<file path="src/rtl/regfile_write_scheduler_pkg.sv">
// Shared widths, zero-register index and grant encoding
// for the register file write scheduler.
package regfile_pkg;

  localparam int DATA_WIDTH = 32;
  localparam int ADDR_WIDTH = 5;
  localparam int NUM_REGS   = 2 ** ADDR_WIDTH;

  localparam logic [ADDR_WIDTH-1:0] ZERO_REG = '0;

  localparam logic GRANT_REQ0 = 1'b0;
  localparam logic GRANT_REQ1 = 1'b1;

endpackage

</file>
<file path="src/rtl/regfile_write_scheduler_if.sv">
// Writeback request channel: valid/ready handshake
// carrying a destination register and its data.
interface regfile_write_scheduler_if;
  import regfile_pkg::*;

  logic                  valid;
  logic                  ready;
  logic [ADDR_WIDTH-1:0] addr;
  logic [DATA_WIDTH-1:0] data;

  modport master (
    output valid,
    output addr,
    output data,
    input  ready
  );

  modport slave (
    input  valid,
    input  addr,
    input  data,
    output ready
  );

endinterface

</file>
<file path="src/rtl/regfile_write_scheduler_arb.sv">
// Two-input round-robin arbiter; history only moves
// on contention, and reset favours req0.
module rr_arbiter2
  import regfile_pkg::*;
(
  input  logic clk,
  input  logic rst_n,
  input  logic valid0,
  input  logic valid1,
  output logic grant0,
  output logic grant1
);

  logic last_grant;
  logic contend;

  assign contend = valid0 & valid1;

  assign grant0 = valid0 &
    (~valid1 | (last_grant == GRANT_REQ1));
  assign grant1 = valid1 &
    (~valid0 | (last_grant == GRANT_REQ0));

  always_ff @(posedge clk or negedge rst_n) begin
    if (!rst_n) begin
      last_grant <= GRANT_REQ1;
    end else if (contend) begin
      last_grant <= grant0 ? GRANT_REQ0
                           : GRANT_REQ1;
    end
  end

endmodule

</file>
<file path="src/rtl/regfile_write_scheduler.sv">
// Shares the register file write port between ALU and
// load writeback, tracking in-flight destinations.
module regfile_write_scheduler
  import regfile_pkg::*;
(
  input  logic                  clk,
  input  logic                  rst_n,
  regfile_write_scheduler_if.slave req0,
  regfile_write_scheduler_if.slave req1,
  output logic                  rf_write,
  output logic [ADDR_WIDTH-1:0] rf_addr_in,
  output logic [DATA_WIDTH-1:0] rf_data_in,
  input  logic                  issue_valid,
  input  logic [ADDR_WIDTH-1:0] issue_dest,
  input  logic                  issue_has_dest,
  input  logic [ADDR_WIDTH-1:0] src_a,
  input  logic [ADDR_WIDTH-1:0] src_b,
  output logic                  stall,
  output logic [NUM_REGS-1:0]   busy_mask
);

  logic                  grant0;
  logic                  grant1;
  logic                  accept;
  logic [ADDR_WIDTH-1:0] acc_addr;
  logic [DATA_WIDTH-1:0] acc_data;
  logic                  set_en;
  logic                  haz_a;
  logic                  haz_b;
  logic                  haz_d;
  logic [NUM_REGS-1:0]   busy;
  logic [NUM_REGS-1:0]   busy_next;

  rr_arbiter2 u_arb (
    .clk    (clk),
    .rst_n  (rst_n),
    .valid0 (req0.valid),
    .valid1 (req1.valid),
    .grant0 (grant0),
    .grant1 (grant1)
  );

  assign req0.ready = grant0;
  assign req1.ready = grant1;
  assign accept     = grant0 | grant1;

  always_comb begin
    acc_addr = ZERO_REG;
    acc_data = '0;
    unique case (1'b1)
      grant0: begin
        acc_addr = req0.addr;
        acc_data = req0.data;
      end
      grant1: begin
        acc_addr = req1.addr;
        acc_data = req1.data;
      end
      default: ;
    endcase
  end

  always_ff @(posedge clk or negedge rst_n) begin
    if (!rst_n) begin
      rf_write   <= 1'b0;
      rf_addr_in <= ZERO_REG;
      rf_data_in <= '0;
    end else begin
      rf_write <= accept && (acc_addr != ZERO_REG);
      if (accept) begin
        rf_addr_in <= acc_addr;
        rf_data_in <= acc_data;
      end
    end
  end

  assign haz_a = busy[src_a] && (src_a != ZERO_REG);
  assign haz_b = busy[src_b] && (src_b != ZERO_REG);
  assign haz_d = issue_has_dest && busy[issue_dest] &&
                 (issue_dest != ZERO_REG);
  assign stall = issue_valid && (haz_a || haz_b || haz_d);

  assign set_en = issue_valid && issue_has_dest &&
                  !stall && (issue_dest != ZERO_REG);

  // Clear first so a same-edge set on that register wins
  always_comb begin
    busy_next = busy;
    if (rf_write) busy_next[rf_addr_in] = 1'b0;
    if (set_en)   busy_next[issue_dest] = 1'b1;
    busy_next[ZERO_REG] = 1'b0;
  end

  always_ff @(posedge clk or negedge rst_n) begin
    if (!rst_n) busy <= '0;
    else        busy <= busy_next;
  end

  assign busy_mask = busy;

endmodule

</file>
<file path="src/flat_wrapper.sv">
// flat-port wrapper written by rule: the top's interface ports become plain ports
module regfile_write_scheduler_flat import regfile_pkg::*;
  (clk, rst_n, rf_write, rf_addr_in, rf_data_in, issue_valid, issue_dest, issue_has_dest, src_a, src_b, stall, busy_mask, req0_valid, req0_addr, req0_data, req0_ready, req1_valid, req1_addr, req1_data, req1_ready);
  regfile_write_scheduler_if req0_i ();
  regfile_write_scheduler_if req1_i ();
  input  logic clk;
  input  logic rst_n;
  output logic rf_write;
  output logic [ADDR_WIDTH-1:0] rf_addr_in;
  output logic [DATA_WIDTH-1:0] rf_data_in;
  input  logic issue_valid;
  input  logic [ADDR_WIDTH-1:0] issue_dest;
  input  logic issue_has_dest;
  input  logic [ADDR_WIDTH-1:0] src_a;
  input  logic [ADDR_WIDTH-1:0] src_b;
  output logic stall;
  output logic [NUM_REGS-1:0] busy_mask;
  input wire logic [$bits(req0_i.valid)-1:0] req0_valid;
  input wire logic [$bits(req0_i.addr)-1:0] req0_addr;
  input wire logic [$bits(req0_i.data)-1:0] req0_data;
  output wire logic [$bits(req0_i.ready)-1:0] req0_ready;
  input wire logic [$bits(req1_i.valid)-1:0] req1_valid;
  input wire logic [$bits(req1_i.addr)-1:0] req1_addr;
  input wire logic [$bits(req1_i.data)-1:0] req1_data;
  output wire logic [$bits(req1_i.ready)-1:0] req1_ready;
  assign req0_i.valid = req0_valid;
  assign req0_i.addr = req0_addr;
  assign req0_i.data = req0_data;
  assign req0_ready = req0_i.ready;
  assign req1_i.valid = req1_valid;
  assign req1_i.addr = req1_addr;
  assign req1_i.data = req1_data;
  assign req1_ready = req1_i.ready;
  regfile_write_scheduler u_core (.clk(clk), .rst_n(rst_n), .req0(req0_i), .req1(req1_i), .rf_write(rf_write), .rf_addr_in(rf_addr_in), .rf_data_in(rf_data_in), .issue_valid(issue_valid), .issue_dest(issue_dest), .issue_has_dest(issue_has_dest), .src_a(src_a), .src_b(src_b), .stall(stall), .busy_mask(busy_mask));
endmodule
</file>
<file path="config.mk">
export PLATFORM = asap7
export DESIGN_NAME = regfile_write_scheduler_flat
export DESIGN_NICKNAME = d
export VERILOG_FILES = /design/src/rtl/regfile_write_scheduler_pkg.sv /design/src/rtl/regfile_write_scheduler_if.sv /design/src/rtl/regfile_write_scheduler_arb.sv /design/src/rtl/regfile_write_scheduler.sv /design/src/flat_wrapper.sv
export SDC_FILE = /design/constraint.sdc
export NUM_CORES = 1
export LEC_CHECK = 0
export ABC_CLOCK_PERIOD_IN_PS = 1490
export BUFFER_PORTS_ARGS = -buffer_cell BUFx2_ASAP7_75t_R
export CELL_PAD_IN_SITES_DETAIL_PLACEMENT = 0
export CELL_PAD_IN_SITES_GLOBAL_PLACEMENT = 1
export CORE_ASPECT_RATIO = 0.6
export CORE_UTILIZATION = 40
export CORNER = WC
export DETAILED_ROUTE_END_ITERATION = 10
export PLACE_DENSITY = 0.8
export SLEW_MARGIN = 20
export SYNTH_ARGS = -nofsm -noshare
export SYNTH_HDL_FRONTEND = slang
export SYNTH_SLANG_ARGS = --single-unit
</file>
<file path="constraint.sdc">
# times in ps, capacitances in fF
create_clock -name clk -period 1490 [get_ports clk]
set_input_delay 74.5 -clock clk [delete_from_list [all_inputs] [get_ports clk]]
set_output_delay 74.5 -clock clk [all_outputs]
set_load 2 [all_outputs]
</file>
Word-level counts from Yosys, hierarchy flattened --
Cells that the tools add are included.
Operators by class: magnitude comparators 6, mux-type cells 15, bitwise logic cells 12, reductions and logical operators 18
Operators by type and width (count):
- two-way mux 32 bit | 2
- case mux 32 bit (2 select lines) | 1
- bitwise AND 32 bit | 1
- NOT 32 bit | 1
- OR 32 bit | 1
- < comparator 5 x 6 -> 1 bit (second input constant) | 4
- nonzero test 5 bit | 4
- binary-select mux 1 bit (select 5 bit) | 3
- logical AND 1 bit | 11
- demux 1 bit (select 5 bit) | 2
- >= comparator 5 x 1 -> 1 bit (second input constant) | 2
- case mux 5 bit (2 select lines) | 1
- two-way mux 1 bit | 6
- bitwise AND 1 bit | 3
- NOT 1 bit | 3
- OR 1 bit | 3
- logical OR 1 bit | 2
- logical NOT 1 bit | 1
Word-level totals: register bits 70, bits of input ports 95, logic and storage cells 56

Depth between registers and ports, before layout --
Gate-level depths: netlist of the first run.
depth after elaboration 10, mapped depth 11

Cells and area by module --
A second synthesis of the first run with hierarchy kept.
Unflattened totals: cells, all modules 536, area total of the unflattened synthesis 68.439 sq um
Modules (own cells, without submodules):
- regfile_write_scheduler | times used 1, cells an instance 529, area each 67.432 sq um, sequential area each 26.157 sq um
- rr_arbiter2 | times used 1, cells an instance 7, area each 1.006 sq um, sequential area each 0.379 sq um

Least setup slack after synthesis of the first run --
Ideal clock, no wire load.
path type flip-flop to output port, start point register u_core.busy[26] (netlist: u_core.busy_mask[26]), end point output port stall, data arrival time 460.7 ps, data required time 1415.5 ps, setup slack 954.8 ps, stages on the path, launching flop included 9, path through DFFASRHQNx1 AND2x2 AO21x1 OR3x1 AND5x1 OR4x1 OA211x2 BUFx2 NOR2x1
On the way: word-level cells in the longest chain between the ends 6, elaborated cells on any way between the ends 13, those cells by class 6 x mux; 7 x reduce/logical
RTL lines:
- start: declaration | line regfile_write_scheduler.sv:31 | logic [NUM_REGS-1:0] busy;
- start signal: assignment | line regfile_write_scheduler.sv:96 | else busy <= busy_next;
- binary-select mux 1 bit (select 5 bit), on equally long branches | line regfile_write_scheduler.sv:77, regfile_write_scheduler.sv:78, regfile_write_scheduler.sv:79
- two-way mux 1 bit, on equally long branches | line regfile_write_scheduler.sv:77, regfile_write_scheduler.sv:78, regfile_write_scheduler.sv:79
- logical AND 1 bit, on equally long branches | line regfile_write_scheduler.sv:77, regfile_write_scheduler.sv:78, regfile_write_scheduler.sv:79
- logical OR 1 bit or logical AND 1 bit (tied branches) | line regfile_write_scheduler.sv:81, regfile_write_scheduler.sv:79
- logical OR 1 bit (*) | line regfile_write_scheduler.sv:81 | assign stall = issue_valid && (haz_a || haz_b || haz_d);
- logical AND 1 bit (*) | line regfile_write_scheduler.sv:81
- end: declaration | line flat_wrapper.sv:16 | output logic stall;
Mark *: on every way between the ends. The rest lies on a longest branch, timed or not. The select of a mux whose other input is x is not followed.

Final worst setup path of the first run --
Same ends and word-level chain as after synthesis.

==> qor.yml, run 1 <==
clocking:
  cts_made_buffers: 9
  clk_latency_ps: 93
  clk_path_buf_depth: 2
  hold_buffers: 0
  cts.sinks: 70
  postCtsSetupBuffers: 0
  clk_root_buffer_cell: "BUFx4"
  cts_tree: "done"
  ctsResizeCount: 0
  clkTransAtPathRegs_ps: 37
  cts_max_level: 3
setup_path:
  crit_chain: "AND2x2 -> AO21x1 -> OR3x1 -> AND5x1 -> OR4x1 -> OA211x2 -> NOR2x1 -> BUFx2"
  worstSetupStartpointType: "register"
  cp.required_ps: 1416
  crit_arrival_ps: 630
  startpoint: "u_core.busy_mask[26]"
  crit_buf_inv: 1
  crit_family: "simple AND/OR/NAND/NOR gates"
  crit_path_max_fanout: 32
  r2r_start: "u_core.busy_mask[26]"
  max_stage_delay_ps: 132
  slowest_stage: "DFFASRHQNx1"
  end_kind: "output pin"
  criticalPathCategory: "register to output pin"
routing:
  drt-initial-drc-count: 328
  vias_per_cell: 7.68
  postRouteAntennaNets: 0
  post_drt_wl_per_cell_um: 2.43
  dr.pass1.iters: 4
  num_vias: 6672
  drt_drc_violations_left: 0
  wl_um: 2120
grt:
  use_m3_pct: 18.2
  grt_pass1_vias: 6099
  grt_pass1_wl_um: 3210
  track_usage_pct: 10.4
  top_usage_layer: "M2"
  grt_max_degree: 44
  grt-ovfl-total: 0
  use_m2_pct: 23.9
  use_m4_pct: 5.29
timing:
  tightestPinTransition_ps: 225
  period_needed_ps: 704
  finClkSkew_ps: 6.90
  hold_viol: 0
  rsz0062_at_grt: "no"
  setup_tns_ps: 0
  hold_ws_ps: 0.882
  max_freq_ghz: 1.42
  timing.final.crit_share_pct: 47.3
  drv_slew: 0
  relSlewSlack_pct: 29.8
  setup_viol: 0
power:
  p_sw_share_pct: 40.0
  p_int_mw: 0.0869
  vdd_drop_max_mv: 0.436
  power_frac_seq_pct: 37.3
  p_total_mw: 0.146
  p_comb_share_pct: 42.3
  powerDensity_nw_per_um2: 1640
  pwr-share-clk_pct: 20.4
  p_leak_nw: 879
  p_switching_mw: 0.0586
placed_design:
  hpwl_um: 1640
  gp_congestion: 0.607
  io_buffers: 166
min_path:
  min_path_type: "primary input to async pin"
floorplanning:
  die_height_um: 12.5
  floorplan.io_pins: 168
  die_area_um2: 244
  num_rows: 38
  die_w_um: 19.5
  core_um2: 179
  initial_utilization_pct: 41.1
finish:
  drive_gt1_share_pct: 36.3
  num-nets-final: 883
  syn_to_final_growth_pct: 21.4
  n_antenna_cell: 0
yosys:
  postSynthAreaPerCell_um2: 0.125
  synth.yosys.seq_area_share_pct: 36.1
  synth.distinct_cells: 29
  syn_area_um2: 73.5
  synth_cells: 586
  async_flop_share_pct: 100
  synth_seq_cells: 70
  synth-main-ff-cell: "DFFASRHQNx1"
  ys_warn_count: 1
flow_run:
  drv_cap: 0
outcome:
  run_status: "finished, final reports clean"
stage by stage:
stage          setup slack (ps)  utilization (%)  instances  area (um^2)
4_1_cts                     784             49.6        867         88.8
2_1_floorplan               955                -        655         76.6
3_3_place_gp                849             48.7        851         87.1
3_5_place_dp                839             48.7        851         87.1
5_1_grt                     766             49.9        869         89.2
6_report                    786             49.9        869         89.2
state kept, by name (all words and copies together), names as in the netlist:
signal	cells
u_core.rf_data_in	32
u_core.busy_mask	31
u_core.rf_addr_in	5
u_core.rf_write	1
u_core.u_arb.last_grant	1
final timing paths:
path | to | slack (ps) | depth (start not counted)
setup / recovery | stall | 786 | 8
setup reg to reg | u_core.busy_mask[17] | 938 | 7
hold reg to reg | u_core.busy_mask[1] | 108 | 2
min in group clk | u_core.rf_data_in[12] | 12 | 2
hold / removal | u_core.rf_data_in[13] | 0.9 | 1
max in group asynchronous | u_core.rf_data_in[9] | 1280 | 2
per-layer routing:
metal | wire, um | part of all wire [%] | up-vias
M4 | 278 | 13 | 158
M3 | 898 | 42 | 545
M6 | 1 | 0.047 | 0
M1 | - | - | 2381
M7 | 0 | 0 | -
M5 | 132 | 6.2 | 6
M2 | 805 | 38 | 3582
cell families (layout without fill, tap and decap cells):
group | Yosys count | in the layout | synth area share, %
AO/OA/AOI/OAI | 199 | 199 | 31.6
XOR/XNOR | 1 | 1 | 0.218
buffers and inverters | 142 | 280 | 11.1
flip-flops | 70 | 70 | 36.1
other | 2 | 71 | 0.119
AND/OR/NAND/NOR | 172 | 172 | 20.9
cell usage after synthesis (7+ instances only):
library cell,number,share of area (%)
AND2x2,38,4.5
AND3x1,21,2.5
OA211x2,56,8.9
AO221x1,44,8.7
AO21x1,52,6.2
AND4x1,7,0.97
INVx1,91,5.4
NAND2x1,65,7.7
DFFASRHQNx1,70,36
AOI21x1,24,3.8
BUFx2,37,3.7
NOR2x1,26,3.1
OR3x1,8,0.95
AO32x1,10,1.6
BUFx3,9,1.1
power groups by stage:
stage	Sequential [mW]	Combinational (mW)	Clock (mW)
after CTS	0.0545	0.0617	0.0302
after global placement	0.0554	0.0611	0
final	0.0546	0.0620	0.0298
after detailed placement	0.0554	0.0615	0
after global routing	0.0552	0.0650	0.0315
after floorplan	0.0537	0.0450	0
placed cells by master (no fill, tap or decap):
cell | synthesis | routed
TIEHIx1 | 1 | 70
AO21x1 | 52 | 52
OR4x1 | 3 | 3
AO22x1 | 1 | 1
DFFASRHQNx1 | 70 | 70
INVx1 | 91 | 90
BUFx8 | 0 | 2
INVx3 | 0 | 1
AOI221x1 | 2 | 2
BUFx2 | 37 | 171
AOI21x1 | 24 | 24
BUFx10 | 0 | 2
OAI21x1 | 3 | 3
OR3x1 | 8 | 8
OA211x2 | 56 | 56
NAND2x1 | 65 | 65
AND2x2 | 38 | 38
NOR2x1 | 26 | 26
BUFx4 | 0 | 9
AND4x1 | 7 | 7
AOI211x1 | 1 | 1
INVx5 | 0 | 1
INVx4 | 0 | 3
AOI22x1 | 3 | 3
OA21x2 | 3 | 3
XNOR2x2 | 1 | 1
AO221x1 | 44 | 44
TIELOx1 | 1 | 1
AND3x1 | 21 | 21
AO32x1 | 10 | 10
NOR3x1 | 1 | 1
BUFx3 | 9 | 1
AND5x1 | 3 | 3
cell type report:
cell class	count	area, um^2
tap	76	2.22
tie	71	3.11
sequential	70	26.5
clock buffer	12	1.34
multi-input combinational	372	38.8
fill	1018	89.7
timing repair buffer	173	12.9
inverter	91	4.01
clock inverter	4	0.365
Note: power is estimated with default switching activity, not from simulation.
==> inputs of run 2 (changes only) <==
ABC_AREA = 1   (was not set)
ABC_CLOCK_PERIOD_IN_PS = 620   (was 1490)
CORE_UTILIZATION = 37   (was 40)
PLACE_DENSITY = 0.78   (was 0.8)
clock period = 620 ps   (was 1490 ps; I/O delays follow)
==> qor.yml, run 2 <==
routing:
  m3_length_um: 941  # +4.8%
  vias_per_cell: 6.80  # -11%
  wl_um: 2210  # +4.3%
  postRouteAntennaNets: 0  # unchanged
  drt-initial-drc-count: 201  # -39%
  drt_drc_violations_left: 0  # unchanged
  dr.pass1.iters: 4  # unchanged
  m4_wirelength_um: 298  # +7.2%
  num_vias: 6958  # +4.3%
  drt-m2-wl_um: 841  # +4.5%
  post_drt_wl_per_cell_um: 2.16  # -11%
  topRoutingLayerUsed: "M5"
setup_path:
  end_kind: "output pin"
  crit_arrival_ps: 498  # -132 ps
  crit_path_max_fanout: 3  # -91%
  worstSetupStartpointType: "register"
  slowest_stage: "DFFASRHQNx1"
  crit_chain: "INVx1 -> NAND2x1 -> AOI21x1 -> OAI21x1 -> NAND2x1 -> NOR2x1 -> AOI21x1 -> NOR2x2 -> AOI21x1 -> BUFx2"
  criticalPathCategory: "register to output pin"
  cp.required_ps: 589  # -827 ps
  crit_family: "flip-flops"
  cp_common_cell: "AOI21x1"
  max_stage_delay_ps: 121  # -11 ps
  crit_buf_inv: 2  # +1
yosys:
  postSynthAreaPerCell_um2: 0.127  # +1.4%
  async_flop_share_pct: 100  # unchanged
  synth_seq_cells: 70  # unchanged
  synth.yosys.seq_area_share_pct: 36.0  # -0.079 points
  syn_area_um2: 73.7  # +0.22%
  synth_cells: 579  # -1.2%
  yosysTopAreaCellShare_pct: 36.0  # -0.079 points
  synth.distinct_cells: 28  # -3.4%
  synthTopCellsByCount: "86 x INVx1, 75 x NAND2x1, 70 x DFFASRHQNx1"
  synth_compound_area_share_pct: 30.4  # -1.2 points
  yosys.area.top_type: "DFFASRHQNx1"
  ys_warn_count: 1  # unchanged
  post_synth_fa_ha_maj_area_fraction_pct: 0  # unchanged
  yosysMostFrequentCell: "INVx1"
  synthXorXnorAreaFrac_pct: 0  # -0.22 points
  synth_comb_area_leader: "compound AO/OA/AOI/OAI gates"
  synth-main-ff-cell: "DFFASRHQNx1"
  yosys.area_share.simple_pct: 21.3  # +0.41 points
  yosys-top-cells-area: "DFFASRHQNx1 36%, NAND2x1 8.9%, OAI21x1 7.8%"
finish:
  num-nets-final: 1033  # +17%
  regArea_um2: 26.5  # unchanged
  largest_reg_flops: 32  # unchanged
  fillerInstances: 1056  # +3.7%
  syn_to_final_growth_pct: 34.8
  mostFrequentLayoutCells: "313 x BUFx2, 86 x INVx1, 75 x NAND2x1"
  multi_input_area_um2: 38.1  # -1.7%
  top_register: "u_core.rf_data_in"
  layout_commonest_cell: "BUFx2"
  drive_gt1_share_pct: 41.0  # +4.7 points
  n_antenna_cell: 0  # unchanged
  finish.utilization_pct: 50.7  # +0.81 points
placed_design:
  hpwl_um: 1670  # +2.0%
  io_buffers: 166  # unchanged
  gp_congestion: 0.604  # -0.58%
flow_run:
  drv_cap: 0  # unchanged
floorplanning:
  num_rows: 40  # +5.3%
  floorplan.io_pins: 168  # unchanged
  initial_utilization_pct: 37.6  # -3.5 points
  core_um2: 196  # +9.5%
  die_w_um: 20.2  # +3.7%
  die_area_um2: 261  # +7.2%
  die_height_um: 12.9  # +3.4%
clocking:
  postCtsSetupBuffers: 0  # unchanged
  hold_buffers: 135  # +135
  cts.sinks: 70  # unchanged
  cts_made_buffers: 9  # unchanged
  cts_tree: "done"
  clk_path_buf_depth: 2  # unchanged
  clkTransAtPathRegs_ps: 39  # +2 ps
  clk_latency_ps: 94  # about the same
  clk_root_buffer_cell: "BUFx4"
  cts_max_level: 3  # unchanged
  ctsResizeCount: 0  # unchanged
power:
  pwr-share-clk_pct: 13.9  # -6.5 points
  p_comb_share_pct: 52.6  # +10 points
  powerDensity_nw_per_um2: 4830  # +190%
  p_switching_mw: 0.213  # +260%
  power_frac_seq_pct: 33.5  # -3.8 points
  p_sw_share_pct: 44.3  # +4.3 points
  p_leak_nw: 942  # +7.2%
  p_int_mw: 0.266  # +210%
  vdd_drop_max_mv: 1.77  # +310%
timing:
  rsz0062_at_grt: "no"
  relSlewSlack_pct: 32.5  # +2.7 points
  period_needed_ps: 529
  setup_viol: 0  # unchanged
  drv_slew: 0  # unchanged
  finClkSkew_ps: 7.64  # +0.732 ps
  timing.final.crit_share_pct: 85.3
  setup_tns_ps: 0  # unchanged
  tightestPinTransition_ps: 216  # -8.69 ps
  hold_viol: 0  # unchanged
  max_freq_ghz: 1.89
grt:
  grt_pass1_wl_um: 3420  # +6.5%
  grt-ovfl-total: 0  # unchanged
  track_usage_pct: 10.3  # -0.12 points
  grt_pass1_vias: 6609  # +8.4%
  grt_max_degree: 43  # -2.3%
outcome:
  run_status: "finished, final reports clean"
min_path:
  min_path_type: "primary input to register"
run 2: changes by cell type in the layout (fill, tap and decap cells not counted), moves of 5 or more:
cell / delta
BUFx2: +142
OA211x2: -56
OAI21x1: +46
OR3x1: +25
AOI21x1: +24
NOR2x1: -16
AO221x1: -12
AO32x1: -10
NAND2x1: +10
AND4x1: -7
OA21x2: +7
INVx2: +6
AND2x2: -5
run 2: cell type report:
type,count,share of cell area (%)
Clock buffer,10,0.998
Clock inverter,6,0.573
Inverter,97,4.62
Multi-Input combinational cell,374,38.4
Sequential cell,70,26.7
Tap cell,80,2.35
Tie cell,71,3.13
Timing Repair Buffer,315,23.2
run 2: final timing paths:
kind / start / end / slack [ps] / depth (start not counted)
max: u_core.busy_mask[10] / stall / 91 / 10
max reg2reg: u_core.busy_mask[10] / u_core.busy_mask[27] / 105 / 10
min: req1_data[21] / u_core.rf_data_in[21] / 5 / 3
min reg2reg: u_core.busy_mask[17] / u_core.busy_mask[17] / 101 / 2
min in group asynchronous: rst_n / u_core.rf_data_in[20] / 13 / 3
max in group asynchronous: rst_n / u_core.busy_mask[8] / 443 / 4
run 2: power by group through the flow:
stage	Combinational [mW]	Sequential, mW	Clock, mW
6_report	0.252	0.161	0.0668
5_1_grt	0.266	0.163	0.0712
3_3_place_gp	0.235	0.163	0
3_5_place_dp	0.237	0.164	0
2_1_floorplan	0.171	0.156	0
4_1_cts	0.252	0.161	0.0680
run 2: kinds of logic (layout without fill, tap and decap cells):
group	after synthesis	after routing
AO/OA/AOI/OAI	198	198
AND/OR/NAND/NOR	176	176
buffers and inverters	133	428
flip-flops	70	70
other	2	71
run 2: metrics by stage:
step / power [mW] / instances / cell area [um^2] / hold WS [ps] / setup slack (ps)
floorplan: 0.328 / 648 / 76.7 / -11.8 / 205
global placement: 0.398 / 865 / 87.4 / 72.8 / 116
detailed placement: 0.400 / 865 / 87.4 / 72.9 / 106
CTS: 0.481 / 1016 / 98.8 / 0.148 / 89.4
global route: 0.501 / 1023 / 99.3 / 0.503 / 67.3
finish: 0.480 / 1023 / 99.3 / 5.06 / 91.2
run 2: worst reg2reg max path, stage delays in order (launching register included):
cell,delay [ps]
DFFASRHQNx1,121
INVx1,57
NAND2x1,21
AO21x1,38
AOI21x1,21
OAI21x1,18
AOI21x1,21
NOR2x1,40
NAND3x2,79
BUFx6f,66
OAI21x1,26
run 2: metal layers:
metal | GRT usage [%] | vias to the layer above
M1 | - | 2578
M2 | 25.1 | 3677
M3 | 18.1 | 559
M4 | 4.52 | 144
M5 | 3.22 | 0
M6 | 0 | 0
M7 | 0 | -
==> inputs of run 3 (changes only) <==
PLACE_DENSITY = not set   (was 0.78)
PLACE_DENSITY_LB_ADDON = 0.1   (was not set)
==> qor.yml, run 3 (same netlist as run 2, synthesis figures left out) <==
grt:
  use_m2_pct: 24.7  # -0.38 points
  grt_max_degree: 49  # +14%
  top_usage_layer: "M2"
  track_usage_pct: 10.1  # -0.16 points
  grt-ovfl-total: 0  # unchanged
  use_m3_pct: 18.0  # -0.036 points
  grt_pass1_vias: 6659  # +0.76%
  use_m4_pct: 4.25  # -0.27 points
  grt_pass1_wl_um: 3330  # -2.6%
clocking:
  ctsResizeCount: 0  # unchanged
  cts_max_level: 3  # unchanged
  postCtsSetupBuffers: 0  # unchanged
  cts_tree: "done"
  clk_latency_ps: 92  # -2 ps
  cts.sinks: 70  # unchanged
  clk_root_buffer_cell: "BUFx4"
  cts_made_buffers: 9  # unchanged
  clk_path_buf_depth: 2  # unchanged
  clkTransAtPathRegs_ps: 35  # -4 ps
  hold_buffers: 134  # -0.74%
timing:
  setup_viol: 0  # unchanged
  period_needed_ps: 520  # -8.91 ps
  rsz0062_at_grt: "no"
  finClkSkew_ps: 6.59  # -1.05 ps
  setup_tns_ps: 0  # unchanged
  max_freq_ghz: 1.92  # +1.7%
  hold_viol: 0  # unchanged
  drv_slew: 0  # unchanged
  tightestPinTransition_ps: 187  # -29.0 ps
  relSlewSlack_pct: 41.6  # +9.1 points
  timing.final.crit_share_pct: 83.9  # -1.4 points
placed_design:
  dpl.cell_count: 864  # -0.12%
  hpwl_um: 1680  # +0.54%
  gp_congestion: 0.600  # -0.60%
  io_buffers: 166  # unchanged
routing:
  postRouteAntennaNets: 0  # unchanged
  vias_per_cell: 6.82  # +0.31%
  dr.pass1.iters: 4  # unchanged
  post_drt_wl_per_cell_um: 2.13  # -1.2%
  drt-initial-drc-count: 165  # -18%
  drt_drc_violations_left: 0  # unchanged
  wl_um: 2200  # -0.41%
  num_vias: 7034  # +1.1%
outcome:
  run_status: "finished, final reports clean"
finish:
  stdcell_count: 1031  # +0.78%
  drive_gt1_share_pct: 41.5  # +0.50 points
  largest_reg_flops: 32  # unchanged
  multi_input_area_um2: 38.1  # unchanged
  layout_commonest_cell: "BUFx2"
  n_antenna_cell: 0  # unchanged
  regArea_um2: 26.5  # unchanged
  top_register: "u_core.rf_data_in"
  syn_to_final_growth_pct: 36.7
  finish.utilization_pct: 51.4  # +0.74 points
  fillerInstances: 1122  # +6.3%
  mostFrequentLayoutCells: "317 x BUFx2, 86 x INVx1, 75 x NAND2x1"
  num-nets-final: 1041  # +0.77%
floorplanning:
  core_um2: 196  # unchanged
  die_height_um: 12.9  # unchanged
  initial_utilization_pct: 37.6  # unchanged
  floorplan.io_pins: 168  # unchanged
  die_w_um: 20.2  # unchanged
  die_area_um2: 261  # unchanged
  num_rows: 40  # unchanged
setup_path:
  crit_buf_inv: 2  # unchanged
  crit_family: "flip-flops"
  criticalPathCategory: "register to output pin"
  cp_common_cell: "AOI21x1"
  crit_arrival_ps: 489  # -9 ps
  crit_chain: "INVx1 -> NAND2x1 -> AOI21x1 -> OAI21x1 -> NAND2x1 -> NOR2x1 -> AOI21x1 -> NOR2x2 -> AOI21x1 -> BUFx2"
  cp.required_ps: 589  # about the same
  end_kind: "output pin"
  worstSetupStartpointType: "register"
  crit_path_max_fanout: 3  # unchanged
  slowest_stage: "DFFASRHQNx1"
  max_stage_delay_ps: 116  # -5 ps
power:
  p_sw_share_pct: 42.3  # -2.0 points
  p_switching_mw: 0.205  # -3.7%
  p_int_mw: 0.279  # +4.6%
  vdd_drop_max_mv: 1.54  # -13%
  pwr-share-clk_pct: 15.6  # +1.7 points
  p_leak_nw: 972  # +3.2%
  powerDensity_nw_per_um2: 4810  # -0.55%
  power_frac_seq_pct: 32.8  # -0.7 points
  p_comb_share_pct: 51.6  # -1.0 points
flow_run:
  drv_cap: 0  # unchanged
min_path:
  min_path_type: "primary input to register"
==> run 3: power groups by stage <==
stage          logic [mW]  registers [mW]  clock network, mW
2_1_floorplan       0.171           0.156                  0
3_3_place_gp        0.230           0.161                  0
3_5_place_dp        0.233           0.162                  0
4_1_cts             0.249           0.159             0.0765
5_1_grt             0.265           0.161             0.0801
6_report            0.250           0.159             0.0754
==> run 3: final timing paths <==
| check | startpoint | endpoint | slack, ps | depth (start not counted) |
|---|---|---|---|---|
| setup / recovery | u_core.busy_mask[12] | stall | 100 | 10 |
| hold / removal | issue_dest[0] | u_core.busy_mask[2] | 10 | 3 |
| setup reg to reg | u_core.busy_mask[12] | u_core.busy_mask[1] | 128 | 10 |
| hold reg to reg | u_core.busy_mask[9] | u_core.busy_mask[9] | 99 | 2 |
| max in group asynchronous | rst_n | u_core.rf_addr_in[3] | 473 | 6 |
| min in group asynchronous | rst_n | u_core.u_arb.last_grant | 23 | 5 |
==> run 3: metrics by stage <==
step	area (um^2)	hold WS, ps	setup WS [ps]	power, mW
2_1_floorplan	76.7	-11.8	205	0.328
3_3_place_gp	87.2	72.0	82.9	0.392
3_5_place_dp	87.5	72.7	92.5	0.395
4_1_cts	99.1	0.170	94.8	0.485
5_1_grt	101	3.70	64.1	0.506
6_report	101	10.2	100	0.484
==> run 3: layout make-up <==
type,instances,share of cell area [%]
inverter,97,4.56
timing repair buffer,323,24.1
clock inverter,4,0.333
tap,80,2.31
sequential,70,26.3
tie,71,3.08
multi-input combinational,374,37.8
clock buffer,12,1.46
==> run 3: routing by layer <==
metal | share of wire, % | vias up | wire length, um
M2 | 41 | 3782 | 911
M1 | - | 2594 | -
M4 | 11 | 121 | 252
M6 | 0 | 0 | 0
M3 | 42 | 537 | 927
M7 | 0 | - | 0
M5 | 4.8 | 0 | 105
==> run 3: worst register-to-register path, stage by stage (launching register included) <==
cell,delay (ps)
DFFASRHQNx1,116
INVx1,44
OA21x2,46
OAI21x1,19
AOI21x1,25
OAI21x1,21
AOI21x1,21
NOR2x1,35
NAND3x2,70
BUFx10,68
OAI21x1,21
